===== config.mk =====
export PLATFORM = asap7
export DESIGN_NAME = multicycle_control
export DESIGN_NICKNAME = d
export VERILOG_FILES = /design/src/rtl/multicycle_control.sv
export SDC_FILE = /design/constraint.sdc
export NUM_CORES = 1
export LEC_CHECK = 0
export ABC_AREA = 0
export BUFFER_PORTS_ARGS = -buffer_cell BUFx4_ASAP7_75t_R
export CAP_MARGIN = 40
export CORE_UTILIZATION = 55
export CORNER = TC
export DETAILED_ROUTE_END_ITERATION = 8
export GPL_TIMING_DRIVEN = 0
export PLACE_DENSITY = 0.8
export SYNTH_ARGS = -nofsm -noshare
export SYNTH_HDL_FRONTEND = slang
export SYNTH_SLANG_ARGS = --single-unit

===== constraint.sdc =====
# times in ps, capacitances in fF
create_clock -name CLK -period 320 [get_ports CLK]
set_clock_uncertainty 10 [all_clocks]
set_input_delay 16 -clock CLK [delete_from_list [all_inputs] [get_ports CLK]]
set_output_delay 16 -clock CLK [all_outputs]
set_load 10 [all_outputs]

===== src/rtl/multicycle_control.sv =====
// Multi-cycle control sequencer: accepts one instruction per handshake and walks
// EXEC -> MEM -> WB with registered control outputs, memory timeout and stall freeze.
module multicycle_control #(
  parameter int OP_W        = 3,
  parameter int FUNC_W      = 4,
  parameter int ALUOP_W     = 3,
  parameter int RS_W        = 3,
  parameter int MEM_TIMEOUT = 16
) (
  input  logic               CLK,
  input  logic               reset,
  input  logic               instr_valid,
  input  logic [OP_W-1:0]    opcode,
  input  logic [FUNC_W-1:0]  func,
  output logic               instr_ready,
  input  logic               mem_ready,
  input  logic               stall,
  output logic               RegWrite,
  output logic               ALUsrc,
  output logic [ALUOP_W-1:0] ALUop,
  output logic [RS_W-1:0]    RegStore,
  output logic               MemWrite,
  output logic               MemRead,
  output logic               Branch,
  output logic               JumpOut,
  output logic               illegal,
  output logic               mem_err
);

  typedef enum logic [1:0] {IDLE = 2'd0, EXEC = 2'd1, MEM = 2'd2, WB = 2'd3} state_t;

  typedef struct packed {
    logic               regwrite;
    logic               alusrc;
    logic [ALUOP_W-1:0] aluop;
    logic [RS_W-1:0]    regstore;
    logic               memwrite;
    logic               memread;
    logic               branch;
    logic               jumpout;
  } ctrl_t;

  localparam int CNT_W = (MEM_TIMEOUT > 2) ? $clog2(MEM_TIMEOUT) : 1;
  localparam logic [CNT_W-1:0] CNT_LAST = (MEM_TIMEOUT > 0) ? CNT_W'(MEM_TIMEOUT - 1) : '0;

  state_t          state_r;
  logic [OP_W-1:0] op_r;
  logic [CNT_W-1:0] cnt_r;
  ctrl_t           ctrl_r;
  logic            illegal_r;
  logic            mem_err_r;

  function automatic logic is_illegal(input logic [OP_W-1:0] op, input logic [FUNC_W-1:0] fn);
    return ((op & ~OP_W'(7)) != '0) || ((op == OP_W'(0)) && (fn > FUNC_W'(3)));
  endfunction

  // EXEC-state controls, loaded at the accept edge from the instruction being latched
  function automatic ctrl_t exec_decode(input logic [OP_W-1:0] op, input logic [FUNC_W-1:0] fn);
    ctrl_t c;
    c = '0;
    case (op)
      OP_W'(0): begin
        c.alusrc   = 1'b1;
        c.regstore = RS_W'(1);
        c.aluop    = ALUOP_W'(fn[1:0]) + ALUOP_W'(1);
      end
      OP_W'(1): begin
        c.regstore = RS_W'(1);
        case (fn[3:2])
          2'd0:    c.aluop = ALUOP_W'(1);
          2'd1:    c.aluop = ALUOP_W'(5);
          2'd2:    c.aluop = ALUOP_W'(6);
          default: c.aluop = ALUOP_W'(7);
        endcase
      end
      OP_W'(2), OP_W'(3): c.aluop = ALUOP_W'(1);
      OP_W'(4), OP_W'(5): begin
        c.branch = 1'b1;
        c.aluop  = ALUOP_W'(2);
      end
      OP_W'(6): begin
        c.branch   = 1'b1;
        c.regstore = RS_W'(2);
      end
      OP_W'(7): begin
        c.branch  = 1'b1;
        c.jumpout = 1'b1;
      end
      default: c = '0;
    endcase
    return c;
  endfunction

  function automatic ctrl_t mem_ctrl(input logic is_store);
    ctrl_t c;
    c = '0;
    c.aluop    = ALUOP_W'(1);
    c.memwrite = is_store;
    c.memread  = ~is_store;
    return c;
  endfunction

  function automatic ctrl_t wb_ctrl(input logic [RS_W-1:0] rs);
    ctrl_t c;
    c = '0;
    c.regwrite = 1'b1;
    c.regstore = rs;
    return c;
  endfunction

  // Sequencer state, latched opcode, MEM counter and registered outputs; stall freezes all
  always_ff @(posedge CLK or negedge reset) begin
    if (!reset) begin
      state_r   <= IDLE;
      op_r      <= '0;
      cnt_r     <= '0;
      ctrl_r    <= '0;
      illegal_r <= 1'b0;
      mem_err_r <= 1'b0;
    end else if (!stall) begin
      illegal_r <= 1'b0;
      mem_err_r <= 1'b0;
      case (state_r)
        IDLE: begin
          ctrl_r <= '0;
          if (instr_valid) begin
            if (is_illegal(opcode, func)) begin
              illegal_r <= 1'b1;
            end else begin
              op_r    <= opcode;
              ctrl_r  <= exec_decode(opcode, func);
              state_r <= EXEC;
            end
          end
        end
        EXEC: begin
          cnt_r <= '0;
          if (op_r == OP_W'(0) || op_r == OP_W'(1)) begin
            ctrl_r  <= wb_ctrl(ctrl_r.regstore);
            state_r <= WB;
          end else if (op_r == OP_W'(2) || op_r == OP_W'(3)) begin
            ctrl_r  <= mem_ctrl(op_r == OP_W'(3));
            state_r <= MEM;
          end else begin
            ctrl_r  <= '0;
            state_r <= IDLE;
          end
        end
        MEM: begin
          if (mem_ready) begin
            if (op_r == OP_W'(2)) begin
              ctrl_r  <= wb_ctrl(ctrl_r.regstore);
              state_r <= WB;
            end else begin
              ctrl_r  <= '0;
              state_r <= IDLE;
            end
          end else if ((MEM_TIMEOUT != 0) && (cnt_r == CNT_LAST)) begin
            mem_err_r <= 1'b1;
            ctrl_r    <= '0;
            state_r   <= IDLE;
          end else begin
            cnt_r <= cnt_r + CNT_W'(1);
          end
        end
        WB: begin
          ctrl_r  <= '0;
          state_r <= IDLE;
        end
        default: begin
          ctrl_r  <= '0;
          state_r <= IDLE;
        end
      endcase
    end
  end

  // Ready is gated by reset so every output reads 0 while reset is held
  assign instr_ready = reset && (state_r == IDLE) && !stall;
  assign RegWrite    = ctrl_r.regwrite;
  assign ALUsrc      = ctrl_r.alusrc;
  assign ALUop       = ctrl_r.aluop;
  assign RegStore    = ctrl_r.regstore;
  assign MemWrite    = ctrl_r.memwrite;
  assign MemRead     = ctrl_r.memread;
  assign Branch      = ctrl_r.branch;
  assign JumpOut     = ctrl_r.jumpout;
  assign illegal     = illegal_r;
  assign mem_err     = mem_err_r;

endmodule

# Word-level counts from Yosys, hierarchy flattened
# Index checks and enable logic that the tools add are counted.
[classes]
n_addsub = 2
n_mul = 0
n_div = 0
magnitude_cmp = 1
eq_ne = 23
shifts = 0
mux = 31
n_bitwise = 3
n_reduce_logical = 20
[op_table]
columns = ["op", "n"]
rows = [
  ["two-way mux 12 bit", 4],
  ["case mux 12 bit (4 select lines)", 1],
  ["two-way mux 11 bit", 2],
  ["AND reduction 4 bit", 4],
  ["two-way mux 2 bit", 7],
  ["equality test 3 x 2 -> 1 bit, second input constant", 4],
  ["equality test 3 bit, second input constant", 4],
  ["case mux 3 bit (4 select lines)", 1],
  ["inequality test 2 bit, second input constant", 5],
  ["two-way mux 1 bit", 9],
  ["case mux 3 bit (3 select lines)", 1],
  ["two-way mux 4 bit", 2],
  ["two-way mux 8 bit", 1],
  ["case mux 2 bit (4 select lines)", 1],
  ["case mux 4 bit (2 select lines)", 1],
  ["equality test 2 bit, second input constant", 3],
  ["equality test 3 x 1 -> 1 bit, second input constant", 2],
  ["zero test 3 bit", 2],
  ["inequality test 3 bit, second input constant", 2],
  ["OR reduction 2 bit", 3],
  ["adder 4 x 1 -> 4 bit, second input constant", 1],
  ["equality test 2 x 1 -> 1 bit, second input constant", 2],
  ["equality test 4 bit, second input constant", 1],
  ["greater-than comparator 4 x 2 -> 1 bit, second input constant", 1],
  ["10 further kinds", 16],
]
[word_totals]
ff_bits = 23
latchBits = 0
mem_bits_rw = 0
rom_bits = 0
wordCells = 93
mem_count = 0

# Logic depth before layout (Yosys ltp)
# Gate-level depths: netlist (run 1).
[depth]
depth_word = 6
ltp_mapped = 6
mapped_depth_nobuf = 5

# Least setup slack after synthesis (run 1)
# Ideal clock, no wire load.
[synth_timing]
path_kind = "reg-to-reg"
start = "reg cnt_r[0]"
end = "reg cnt_r[1]"
t_arrival_ps = 230.7
required_time_ps = 281.9
path_slack_ps = 51.2
path_stages_with_launch = 6
path_buffers = 0
period_less_slack_ps = 268.8
cell_sequence = "DFFASRHQNx1 > OR4x1 > AND4x2 > OAI21x1 > OR5x1 > OAI21x1"
[synth_via]
elab_chain_cells = 4
word_cells_on_any_way = 7
cone_classes = "add/sub (1); eq/ne (2); mux (3); reduce/logical (1)"
[synth_rtl]
columns = ["item", "line_no", "rtl"]
rows = [
  ["start: declaration", "48", "logic [CNT_W-1:0] cnt_r;"],
  ["start signal: assignment", "163", "cnt_r <= cnt_r + CNT_W'(1);"],
  ["adder 4 x 1 -> 4 bit", "163", ""],
  ["two-way mux 4 bit", "158", "end else if ((MEM_TIMEOUT != 0) && (cnt_r == CNT_LAST)) begin"],
  ["two-way mux 4 bit", "150", "if (mem_ready) begin"],
  ["case mux 4 bit (2 select lines)", "123", "case (state_r)"],
]
# Several ways; a longest one is shown, not always the timed one. The select of a mux whose other input is x is not followed.
# A chain may end at the register's enable or synchronous reset.

# Final worst setup path (run 1)
[layout_timing]
start = "reg cnt_r[0]"
end = "reg ctrl_r (netlist bit JumpOut)"
[layout_via]
elab_chain_cells = 3
[layout_rtl]
columns = ["item", "line_no", "rtl"]
rows = [
  ["equality test 4 bit", "158", ""],
  ["inequality test 3 bit (no line)", "--", ""],
  ["AND reduction 2 bit (no line)", "--", ""],
  ["end signal: assignment", "139", "ctrl_r <= wb_ctrl(ctrl_r.regstore);"],
  ["end signal: assignment", "142", "ctrl_r <= mem_ctrl(op_r == OP_W'(3));"],
  ["end signal: assignment", "152", "ctrl_r <= wb_ctrl(ctrl_r.regstore);"],
  ["end: declaration", "49", "ctrl_t ctrl_r;"],
]
# Every way passes these cells.

==> summary.md, run 1 <==
| Metric | Value |
|---|---|
| Status | `completed` |
| Die ar. | `approximately 59 µm²` |
| Sw Share | `45.1%` |
| Setup_tns | `0 ps` |
| Root Buffer | `BUFx2` |
| Nets | `199` |
| Post-detail-place hpwl | `approximately 270 µm` |
| GRT overflow | `0` |
| RSZ-0062 raised after global routing | `false` |
| Largest net degree at the start of global routing | `23` |
| DRC violations left | `0` |
| TritonCTS clock tree | `built` |
| Final period utilization | `slightly above 90%` |
| CP Capture Type | `flip-flop` |
| I/O pin total | `27` |
| Internal power | `around 0.18 mW` |
| Chip height | `around 7.7 µm` |
| Worst min path class | `primary input to async pin` |
| Slew @ Worst Pin | `about 97 ps` |
| Drt pass-1 iters | `3` |
| Mapped cell area | `between 15 and 20 µm²` |
| Sequential Power Share | `approximately 36%` |
| Async S/R FF share, synth | `100%` |
| Core area | `approximately 30 µm²` |
| WL/cell | `roughly 1.5 µm` |
| Combinational power share | `between 50% and 60%` |
| Final Slew Violations | `0` |
| Max cap viols | `0` |
| Worst EP required | `between 300 and 400 ps` |
| Psw | `0.147 mW` |
| Final Setup Violations | `0` |
| First-pass GRT wire length | `between 500 and 600 µm` |
| Vias in the first global route | `roughly 1300` |
| Crit path kind | `flip-flop to flip-flop` |
| Synth Flop Type | `DFFASRHQNx1` |
| Clk sinks | `22` |
| Netlist cell types | `34` |
| 1st-iter DRT viols | `4` |
| Total GRT Usage | `7.79%` |
| Vias | `1401` |
| Die W | `between 7 and 8 µm` |
| Syn Area/Cell | `0.138 µm²` |
| Worst Path Arrival | `roughly 310 ps` |
| Worst skew pair latency | `roughly 48 ps` |
| YS warnings | `1` |
| Startpoint types | `flip-flop` |
| Routability cong. | `0.489` |
| WL final | `approximately 340 µm` |
| Clock Power Share | `13.6%` |
| H-tree depth | `1` |
| Fraction of layout cells with a size suffix above 1 | `32.3%` |
| Initial Utilization | `between 50 and 60%` |
| # rows | `20` |
| LEAKAGE | `16.3 nW` |
| Clock Tree Buf Depth | `2` |
| Rel. slew slack | `a little over two thirds` |
| Area growth syn-to-layout | `31.0%` |
| Non-filler instance count after layout | `about 230` |
| CP Max Fanout | `9` |
| Seq/Total Area, Yosys | `between 40% and 50%` |
| Gates resized, CTS repair | `0` |
| Worst ir drop on vdd | `7.93 mV` |
| I/O Buffers | `24` |
| Fmax | `between 3000 and 4000 MHz` |
| Fin crit period | `between 200 and 300 ps` |
| Hold Fails Final Rpt | `0` |
| Flops & latches, synth | `22` |
| ANT cells | `0` |
| PD cells | `between 10000 and 15000 nW/µm²` |
| Clk slew on worst S/H paths | `approximately 37 ps` |
| Cells after synthesis | `129` |
| Vias per Instance | `approximately 6.2` |
| Cts bufs inserted | `3` |
| DP Cell Count | `~210` |
| Post-route ant nets | `0` |
[kinds of logic after synthesis]
logic type	share of synthesized area [%]
buffers and inverters	9.03
other	0.493
xor gates and xnor gates	0.903
DFF	47.0
and+or+nand+nor	22.4
AOI/OAI and AO/OA	20.2
[metrics by stage]
stage | utilization (%) | instance area (µm²) | hold slack [ps] | power [mW] | setup WS, ps
after detailed placement | 73.5 | 22.3 | 17.7 | 0.281 | 38.7
after global placement | 73.5 | 22.3 | 17.8 | 0.279 | 40.5
after floorplan | - | 18.7 | -15.2 | 0.245 | 51.2
after global routing | 76.7 | 23.3 | 1.40 | 0.336 | 24.4
final | 76.7 | 23.3 | 2.65 | 0.326 | 29.5
after CTS | 76.5 | 23.2 | 0.853 | 0.325 | 33.6
[sequential cells by signal, summed over array words and instances, names as in the netlist]
signal    cells
cnt_r         4
ALUop         3
op_r          3
RegStore      2
state_r       2
ALUsrc        1
Branch        1
JumpOut       1
MemRead       1
MemWrite      1
RegWrite      1
illegal       1
mem_err       1
[power groups by stage]
| stage | combinational [mW] | sequential [mW] | clock [mW] |
|---|---|---|---|
| after floorplan | 0.130 | 0.115 | 0 |
| after global placement | 0.161 | 0.118 | 0 |
| after detailed placement | 0.162 | 0.119 | 0 |
| after CTS | 0.164 | 0.116 | 0.0446 |
| after global routing | 0.171 | 0.118 | 0.0473 |
| final | 0.165 | 0.117 | 0.0444 |
[synthesized netlist by cell type, types with 2 or more instances]
| cell type | n | share of area [%] |
|---|---|---|
| NAND2x1 | 4 | 2.0 |
| INVx1 | 28 | 6.9 |
| AO21x1 | 4 | 2.0 |
| DFFASRHQNx1 | 22 | 47 |
| OR4x1 | 6 | 3.4 |
| BUFx2 | 2 | 0.82 |
| AND4x1 | 3 | 1.7 |
| OAI21x1 | 9 | 5.9 |
| BUFx3 | 2 | 0.99 |
| AO32x1 | 5 | 3.3 |
| AND2x2 | 5 | 2.5 |
| NOR2x1 | 4 | 2.0 |
| OA211x2 | 2 | 1.3 |
| AND5x1 | 2 | 1.3 |
| OR3x1 | 8 | 3.9 |
| OR5x1 | 2 | 1.3 |
| OA21x2 | 4 | 2.3 |
[area by class of cell]
cell class	instances	area, µm²
Tie cell	23	1.01
Clock buffer	4	0.394
Sequential cell	22	8.34
Tap cell	40	1.17
Multi-Input combinational cell	72	7.73
Inverter	29	1.28
Fill cell	156	7.06
Buffer	4	0.321
Timing Repair Buffer	32	3.03
[worst max-delay path, cell delays in order, from the launching register on]
cell and delay (ps):
DFFASRHQNx1 90, OR4x1 50, AND4x2 31, NOR2x2 28
AND5x1 46, AO21x2 18
[final timing paths]
| path | startpoint | end | slack, ps | cells after the start |
|---|---|---|---|---|
| max in group asynchronous | reset | ALUop[1] | 270 | 3 |
| min reg2reg | MemWrite | MemWrite | 44 | 1 |
| min | reset | cnt_r[2] | 3 | 3 |
| max reg2reg | cnt_r[0] | JumpOut | 30 | 5 |
| min in group CLK | stall | cnt_r[0] | 3 | 4 |
| max | cnt_r[0] | JumpOut | 30 | 5 |
[metal layers]
layer	routed length, µm	vias up	track usage [%]
M1	-	534	-
M2	112	754	14.9
M3	188	95	17.4
M4	27	18	2.33
M5	15	0	3.25
M6	0	0	0
M7	0	-	0
[what timing repair did]
action / CTS / global route
hold buffers: 7 / 1
endpoints found under the hold margin: 33 / 1
setup buffers: 0 / 0
[layout by cell type (no fill, tap or decap), types with 5 or more instances in the layout]
master	Yosys	routed
TIEHIx1	1	22
BUFx2	2	13
AND2x2	5	5
INVx1	28	28
DFFASRHQNx1	22	22
OR4x1	6	6
BUFx4	0	24
OR3x1	8	8
AO32x1	5	5
OAI21x1	9	9
No activity file was read; power rests on OpenSTA's default activity.
==> run 2: changes to the inputs <==
--- a/config.mk
+++ b/config.mk
@@ -5,14 +5,14 @@
 export SDC_FILE = /design/constraint.sdc
 export NUM_CORES = 1
 export LEC_CHECK = 0
-export ABC_AREA = 0
+export ABC_AREA = 1
 export BUFFER_PORTS_ARGS = -buffer_cell BUFx4_ASAP7_75t_R
 export CAP_MARGIN = 40
-export CORE_UTILIZATION = 55
+export CORE_UTILIZATION = 57
 export CORNER = TC
 export DETAILED_ROUTE_END_ITERATION = 8
 export GPL_TIMING_DRIVEN = 0
-export PLACE_DENSITY = 0.8
+export PLACE_DENSITY = 0.81
 export SYNTH_ARGS = -nofsm -noshare
 export SYNTH_HDL_FRONTEND = slang
 export SYNTH_SLANG_ARGS = --single-unit
==> constraint.sdc (replaced) <==
# times in ps, capacitances in fF
create_clock -name CLK -period 320 [get_ports CLK]
set_clock_uncertainty 10 [all_clocks]
set_input_delay 32 -clock CLK [delete_from_list [all_inputs] [get_ports CLK]]
set_output_delay 32 -clock CLK [all_outputs]
set_load 1 [all_outputs]
==> run 2 against run 1 <==
Total power decreased by 2.7%. Sequential power decreased by 6%. Combinational power increased by 3%. Via count increased by 9.5%.
==> summary.md, run 2 <==
| Metric | Value |
|---|---|
| Crit-path cells | `AND2x2 -> AND3x1 -> BUFx4` |
| Vias per Instance | `5.81 (-6.3%)` |
| 1st-iter DRT viols | `18 (+14)` |
| Rel. slew slack | `69.8% (about the same)` |
| Synth Flop Type | `DFFASRHQNx1` |
| Crit-path max cell delay | `91 ps (+2 ps)` |
| TritonCTS clock tree | `built` |
| Mapped cell area | `21.6 µm² (+22%)` |
| Total power after layout | `0.317 mW (-2.7%)` |
| CP Capture Type | `output pin` |
| Cell at the slowest stage of the critical path | `DFFASRHQNx1` |
| Area growth syn-to-layout | `24.3%` |
| Worst EP required | `278 ps (-65 ps)` |
| Vias in the first global route | `1490 (+12%)` |
| Flops & latches, synth | `22 (unchanged)` |
| Crit path kind | `flip-flop to output pin` |
| Clk sinks | `22 (unchanged)` |
| Final period utilization | `85.8% (-4.9 points)` |
| WL/cell | `1.45 µm (-4.4%)` |
| Cts bufs inserted | `3 (unchanged)` |
| Status | `completed` |
| Vias | `1534 (+9.5%)` |
| DRC violations left | `0 (unchanged)` |
| Top cells by area, synth | `DFFASRHQNx1, NAND2x1, OAI21x1, NOR2x1, INVx1` |
| Initial Utilization | `59.7% (+1.1 points)` |
| Die ar. | `66.6 µm² (+13%)` |
| Most common cell in the netlist | `INVx1` |
| Final Slew Violations | `0 (unchanged)` |
| Fin crit period | `275 ps (-15.7 ps)` |
| Core area | `36.2 µm² (+20%)` |
| Commonest cells post-synth | `INVx1, NAND2x1, DFFASRHQNx1` |
| Crit path buffers/inverters | `1 (+1)` |
| YS warnings | `1 (unchanged)` |
| First-pass GRT wire length | `631 µm (+7.3%)` |
| Largest net degree at the start of global routing | `23 (unchanged)` |
| CP Max Fanout | `5 (-4)` |
| H-tree depth | `1 (unchanged)` |
| Die W | `8.16 µm (+6.2%)` |
| ANT cells | `0 (unchanged)` |
| Commonest non-fill, non-tap cell in the layout | `INVx1` |
| Worst skew pair latency | `49 ps (about the same)` |
| Fraction of layout cells with a size suffix above 1 | `25.9% (-6.3 points)` |
| RSZ-0062 raised after global routing | `false` |
| Drt pass-1 iters | `2 (-1)` |
| R2R Setup Slk | `58 ps (+29 ps)` |
| Yosys top cell area share | `38.5% (-8.4 points)` |
| Cells after synthesis | `167 (+29%)` |
| Setup_tns | `0 ps (unchanged)` |
| Seq/Total Area, Yosys | `38.5% (-8.4 points)` |
| Post-CTS Setup Inserts | `0 (unchanged)` |
| Gates resized, CTS repair | `0 (unchanged)` |
| Syn Area/Cell | `0.130 µm² (-5.9%)` |
| Total GRT Usage | `7.42% (-0.37 points)` |
| Design area | `26.9 µm² (+16%)` |
| I/O Buffers | `25 (+4.2%)` |
| WHS | `4.46 ps (+1.81 ps)` |
| PD cells | `11800 nW/µm² (-16%)` |
| Netlist cell types | `30 (-12%)` |
| Top delay family on crit path | `flip-flops` |
| Filler cell count | `200 (+28%)` |
| GRT overflow | `0 (unchanged)` |
| Top reg by flops | `cnt_r` |
| LEAKAGE | `19.5 nW (+20%)` |
| Post-Route Utilization | `74.2% (-2.5 points)` |
| Nets | `233 (+17%)` |
| Most frequent cells in the layout | `INVx1, BUFx4, NAND2x1` |
| Async S/R FF share, synth | `100% (unchanged)` |
| Chip height | `8.16 µm (+6.2%)` |
| Slew @ Worst Pin | `96.8 ps (+0.152 ps)` |
| Yosys top cell by area | `DFFASRHQNx1` |
| Number of flip-flops under the largest register name | `4 (unchanged)` |
| Routability cong. | `0.495 (+1.2%)` |
| Worst min path class | `primary input to flip-flop` |
| Post-detail-place hpwl | `313 µm (+18%)` |
| Max cap viols | `0 (unchanged)` |
| I/O pin total | `27 (unchanged)` |
| WL final | `384 µm (+12%)` |
| Startpoint types | `flip-flop` |
| Post-route ant nets | `0 (unchanged)` |
| # rows | `22 (+10%)` |
| Worst Path Arrival | `233 ps (-81 ps)` |
| Hold Fails Final Rpt | `0 (unchanged)` |
| Clk slew on worst S/H paths | `38 ps (about the same)` |
| Worst ir drop on vdd | `3.38 mV (-57%)` |
| Final Setup Violations | `0 (unchanged)` |
| Post-DP Area | `26.4 µm² (+18%)` |
| CTS Hold Bufs | `3 (-4)` |
| Root Buffer | `BUFx2` |
| Clock Tree Buf Depth | `2 (unchanged)` |
| Fmax | `3640 MHz (+5.7%)` |
-- run 2: cell types whose count changed after synthesis, moves of 5 or more --
cell	delta
AND3x1	+7
AO21x1	+6
AO32x1	-5
NAND2x1	+19
NOR2x1	+14
OAI21x1	+5
OR3x1	-7
OR4x1	-5
-- run 2: cells by family after synthesis --
kind of cell | count (synthesis) | synth area share, %
other | 2 | 0.404
AND/OR/NAND/NOR | 71 | 34.0
flip-flops | 22 | 38.5
buffers and inverters | 36 | 8.76
XOR/XNOR | 1 | 0.741
AO/OA/AOI/OAI | 35 | 17.6
-- run 2: worst paths after layout --
check / startpoint / endpoint / cells after the start
max in group asynchronous: reset / RegStore[0] / 3
max: state_r[0] / instr_ready / 3
min in group asynchronous: reset / cnt_r[3] / 3
max reg2reg: state_r[0] / ALUop[0] / 6
min reg2reg: mem_err / mem_err / 1
min: opcode[0] / RegStore[1] / 3
-- run 2: report_power, final --
| part | total, mW | switching [mW] | internal [mW] |
|---|---|---|---|
| logic | 0.170 | 0.0992 | 0.0710 |
| registers | 0.110 | 0.0219 | 0.0879 |
| clock network | 0.0367 | 0.0256 | 0.0111 |
| total | 0.317 | 0.147 | 0.170 |
-- run 2: per-layer routing --
layer | vias to the layer above | routed length (µm) | track usage (%)
M2 | 831 | 131 | 15.3
M1 | 604 | - | -
M7 | - | 0 | 0
M4 | 18 | 37 | 2.35
M6 | 0 | 0 | 0
M3 | 81 | 200 | 15.9
M5 | 0 | 14 | 2.60
-- run 2: worst reg2reg max path, delay by kind of cell (launching register included) --
family,cells,stage delay (ps)
DFF,1,93
buffers and inverters,2,59
AOI/OAI and AO/OA,2,46
and+or+nand+nor,2,39
-- run 2: final cells by class --
cell class / count / area, µm² / area share, %
clock inverter: 1 / 0.0729 / 0.271
tap: 44 / 1.28 / 4.77
timing repair buffer: 28 / 2.77 / 10.3
sequential: 22 / 8.34 / 31.0
tie: 23 / 1.01 / 3.74
multi-input combinational: 107 / 11.3 / 42.1
inverter: 33 / 1.53 / 5.69
clock buffer: 3 / 0.219 / 0.813
buffer: 3 / 0.365 / 1.36
-- run 2: through the flow --
stage / setup WS (ps) / cells
6_report: 45.3 / 264
5_1_grt: 37.9 / 264
4_1_cts: 44.1 / 264
3_5_place_dp: 59.0 / 257
3_3_place_gp: 59.9 / 257
2_1_floorplan: 78.6 / 188
==> run 3: changes to the inputs <==
--- a/config.mk
+++ b/config.mk
@@ -12,7 +12,8 @@
 export CORNER = TC
 export DETAILED_ROUTE_END_ITERATION = 8
 export GPL_TIMING_DRIVEN = 0
-export PLACE_DENSITY = 0.81
+export PLACE_DENSITY_LB_ADDON = 0.08
+export REMOVE_ABC_BUFFERS = 1
 export SYNTH_ARGS = -nofsm -noshare
 export SYNTH_HDL_FRONTEND = slang
 export SYNTH_SLANG_ARGS = --single-unit
==> run 3 against run 2 <==
Clock power shrank 11%. Non-clock buffer count shrank 2. Sequential power grew 5%. Critical path type unchanged. Cell count shrank 1.1%.
==> summary.md, run 3 (same netlist as run 2, synthesis figures left out) <==
| Metric | Value |
|---|---|
| I/O Buffers | `25 (unchanged)` |
| CP Capture Type | `output pin` |
| Worst skew pair latency | `47 ps (-2 ps)` |
| LEAKAGE | `19.0 nW (-2.6%)` |
| TritonCTS clock tree | `built` |
| Nets | `231 (-0.86%)` |
| Slew @ Worst Pin | `97.5 ps (+0.718 ps)` |
| Vias | `1494 (-2.6%)` |
| Clk sinks | `22 (unchanged)` |
| Clock Tree Buf Depth | `2 (unchanged)` |
| Startpoint types | `flip-flop` |
| PD cells | `11500 nW/µm² (-2.0%)` |
| Final Slew Violations | `0 (unchanged)` |
| Total power after layout | `0.307 mW (-3.1%)` |
| Vias per Instance | `5.72 (-1.5%)` |
| Drt pass-1 iters | `3 (+1)` |
| Setup_tns | `0 ps (unchanged)` |
| Area growth syn-to-layout | `23.0%` |
| Rel. slew slack | `69.5% (-0.22 points)` |
| Fraction of layout cells with a size suffix above 1 | `24.9% (-1.0 points)` |
| Commonest non-fill, non-tap cell in the layout | `INVx1` |
| CP Max Fanout | `7 (+2)` |
| Gates resized, CTS repair | `0 (unchanged)` |
| Post-CTS Setup Inserts | `0 (unchanged)` |
| Max cap viols | `0 (unchanged)` |
| Worst ir drop on vdd | `3.42 mV (+1.3%)` |
| Status | `completed` |
| GRT overflow | `0 (unchanged)` |
| H-tree depth | `1 (unchanged)` |
| WL/cell | `1.45 µm (-0.17%)` |
| RSZ-0062 raised after global routing | `false` |
| Top reg by flops | `cnt_r` |
| Post-detail-place hpwl | `308 µm (-1.7%)` |
| DRC violations left | `0 (unchanged)` |
| Cts bufs inserted | `3 (unchanged)` |
| Fmax | `3570 MHz (-1.9%)` |
| CTS Hold Bufs | `2 (-1)` |
| 1st-iter DRT viols | `25 (+7)` |
| Final Setup Violations | `0 (unchanged)` |
| Worst EP required | `278 ps (about the same)` |
| Clk slew on worst S/H paths | `35 ps (-3 ps)` |
| Fin crit period | `280 ps (+5.19 ps)` |
| Routability cong. | `0.489 (-1.2%)` |
| First-pass GRT wire length | `644 µm (+2.1%)` |
| Chip height | `8.16 µm (unchanged)` |
| Crit path kind | `flip-flop to output pin` |
| Final period utilization | `87.5% (+1.6 points)` |
| Die W | `8.16 µm (unchanged)` |
| Number of flip-flops under the largest register name | `4 (unchanged)` |
| Initial Utilization | `59.7% (unchanged)` |
| Largest net degree at the start of global routing | `23 (unchanged)` |
| Total GRT Usage | `7.68% (+0.26 points)` |
| Most frequent cells in the layout | `INVx1, BUFx4, NAND2x1` |
| Design area | `26.6 µm² (-1.1%)` |
| # rows | `22 (unchanged)` |
| Worst min path class | `primary input to flip-flop` |
| Post-route ant nets | `0 (unchanged)` |
| Die ar. | `66.6 µm² (unchanged)` |
| Vias in the first global route | `1481 (-0.60%)` |
| I/O pin total | `27 (unchanged)` |
| Core area | `36.2 µm² (unchanged)` |
| Hold Fails Final Rpt | `0 (unchanged)` |
| Worst Path Arrival | `238 ps (+5 ps)` |
| Root Buffer | `BUFx2` |
| Post-DP Area | `26.2 µm² (-0.83%)` |
| ANT cells | `0 (unchanged)` |
| WL final | `379 µm (-1.3%)` |
## run 3: final cells by class
| cell class | instances | area, µm² |
|---|---|---|
| tie | 23 | 1.01 |
| sequential | 22 | 8.34 |
| timing repair buffer | 29 | 2.92 |
| fill | 218 | 9.64 |
| clock buffer | 3 | 0.219 |
| inverter | 33 | 1.53 |
| multi-input combinational | 107 | 11.3 |
| tap | 44 | 1.28 |
## run 3: critical path, cell delays in order, from the launching register on
cell and delay [ps]:
DFFASRHQNx1 98, AND2x2 47, AND3x1 20, BUFx4 25
## run 3: where the power goes
part	total, mW	switching, mW	internal (mW)	leakage (nW)
sequential	0.115	0.0272	0.0881	3.36
clock	0.0327	0.0228	0.00984	0.205
combinational	0.159	0.0923	0.0667	15.4
total	0.307	0.142	0.165	19.0
## run 3: final timing paths
check                                start          end  slack [ps]  depth (start not counted)
max in group asynchronous            reset     cnt_r[3]         251                          3
worst max register to register  state_r[0]     ALUop[1]          47                          6
worst min-delay path             opcode[0]  RegStore[1]           9                          3
worst min register to register     mem_err      mem_err          48                          1
min in group asynchronous            reset  RegStore[0]          20                          3
worst max-delay path            state_r[1]  instr_ready          40                          3
## run 3: stage by stage
stage | std cells | hold WS, ps | util, % | setup WS, ps
floorplan | 185 | 0.837 | - | 49.7
global placement | 254 | 33.6 | 71.8 | 26.7
detailed placement | 255 | 34.1 | 72.2 | 54.1
CTS | 260 | 1.38 | 73.2 | 39.6
global route | 261 | 8.21 | 73.4 | 32.8
finish | 261 | 9.48 | 73.4 | 40.1
## run 3: layer usage
metal | up-vias | part of all wire, % | wire, µm | track usage (%)
M7 | - | 0 | 0 | 0
M4 | 17 | 9.8 | 37 | 2.35
M1 | 599 | - | - | -
M3 | 79 | 51 | 195 | 16.3
M2 | 799 | 35 | 133 | 16.1
M6 | 0 | 0 | 0 | 0
M5 | 0 | 3.4 | 13 | 2.66
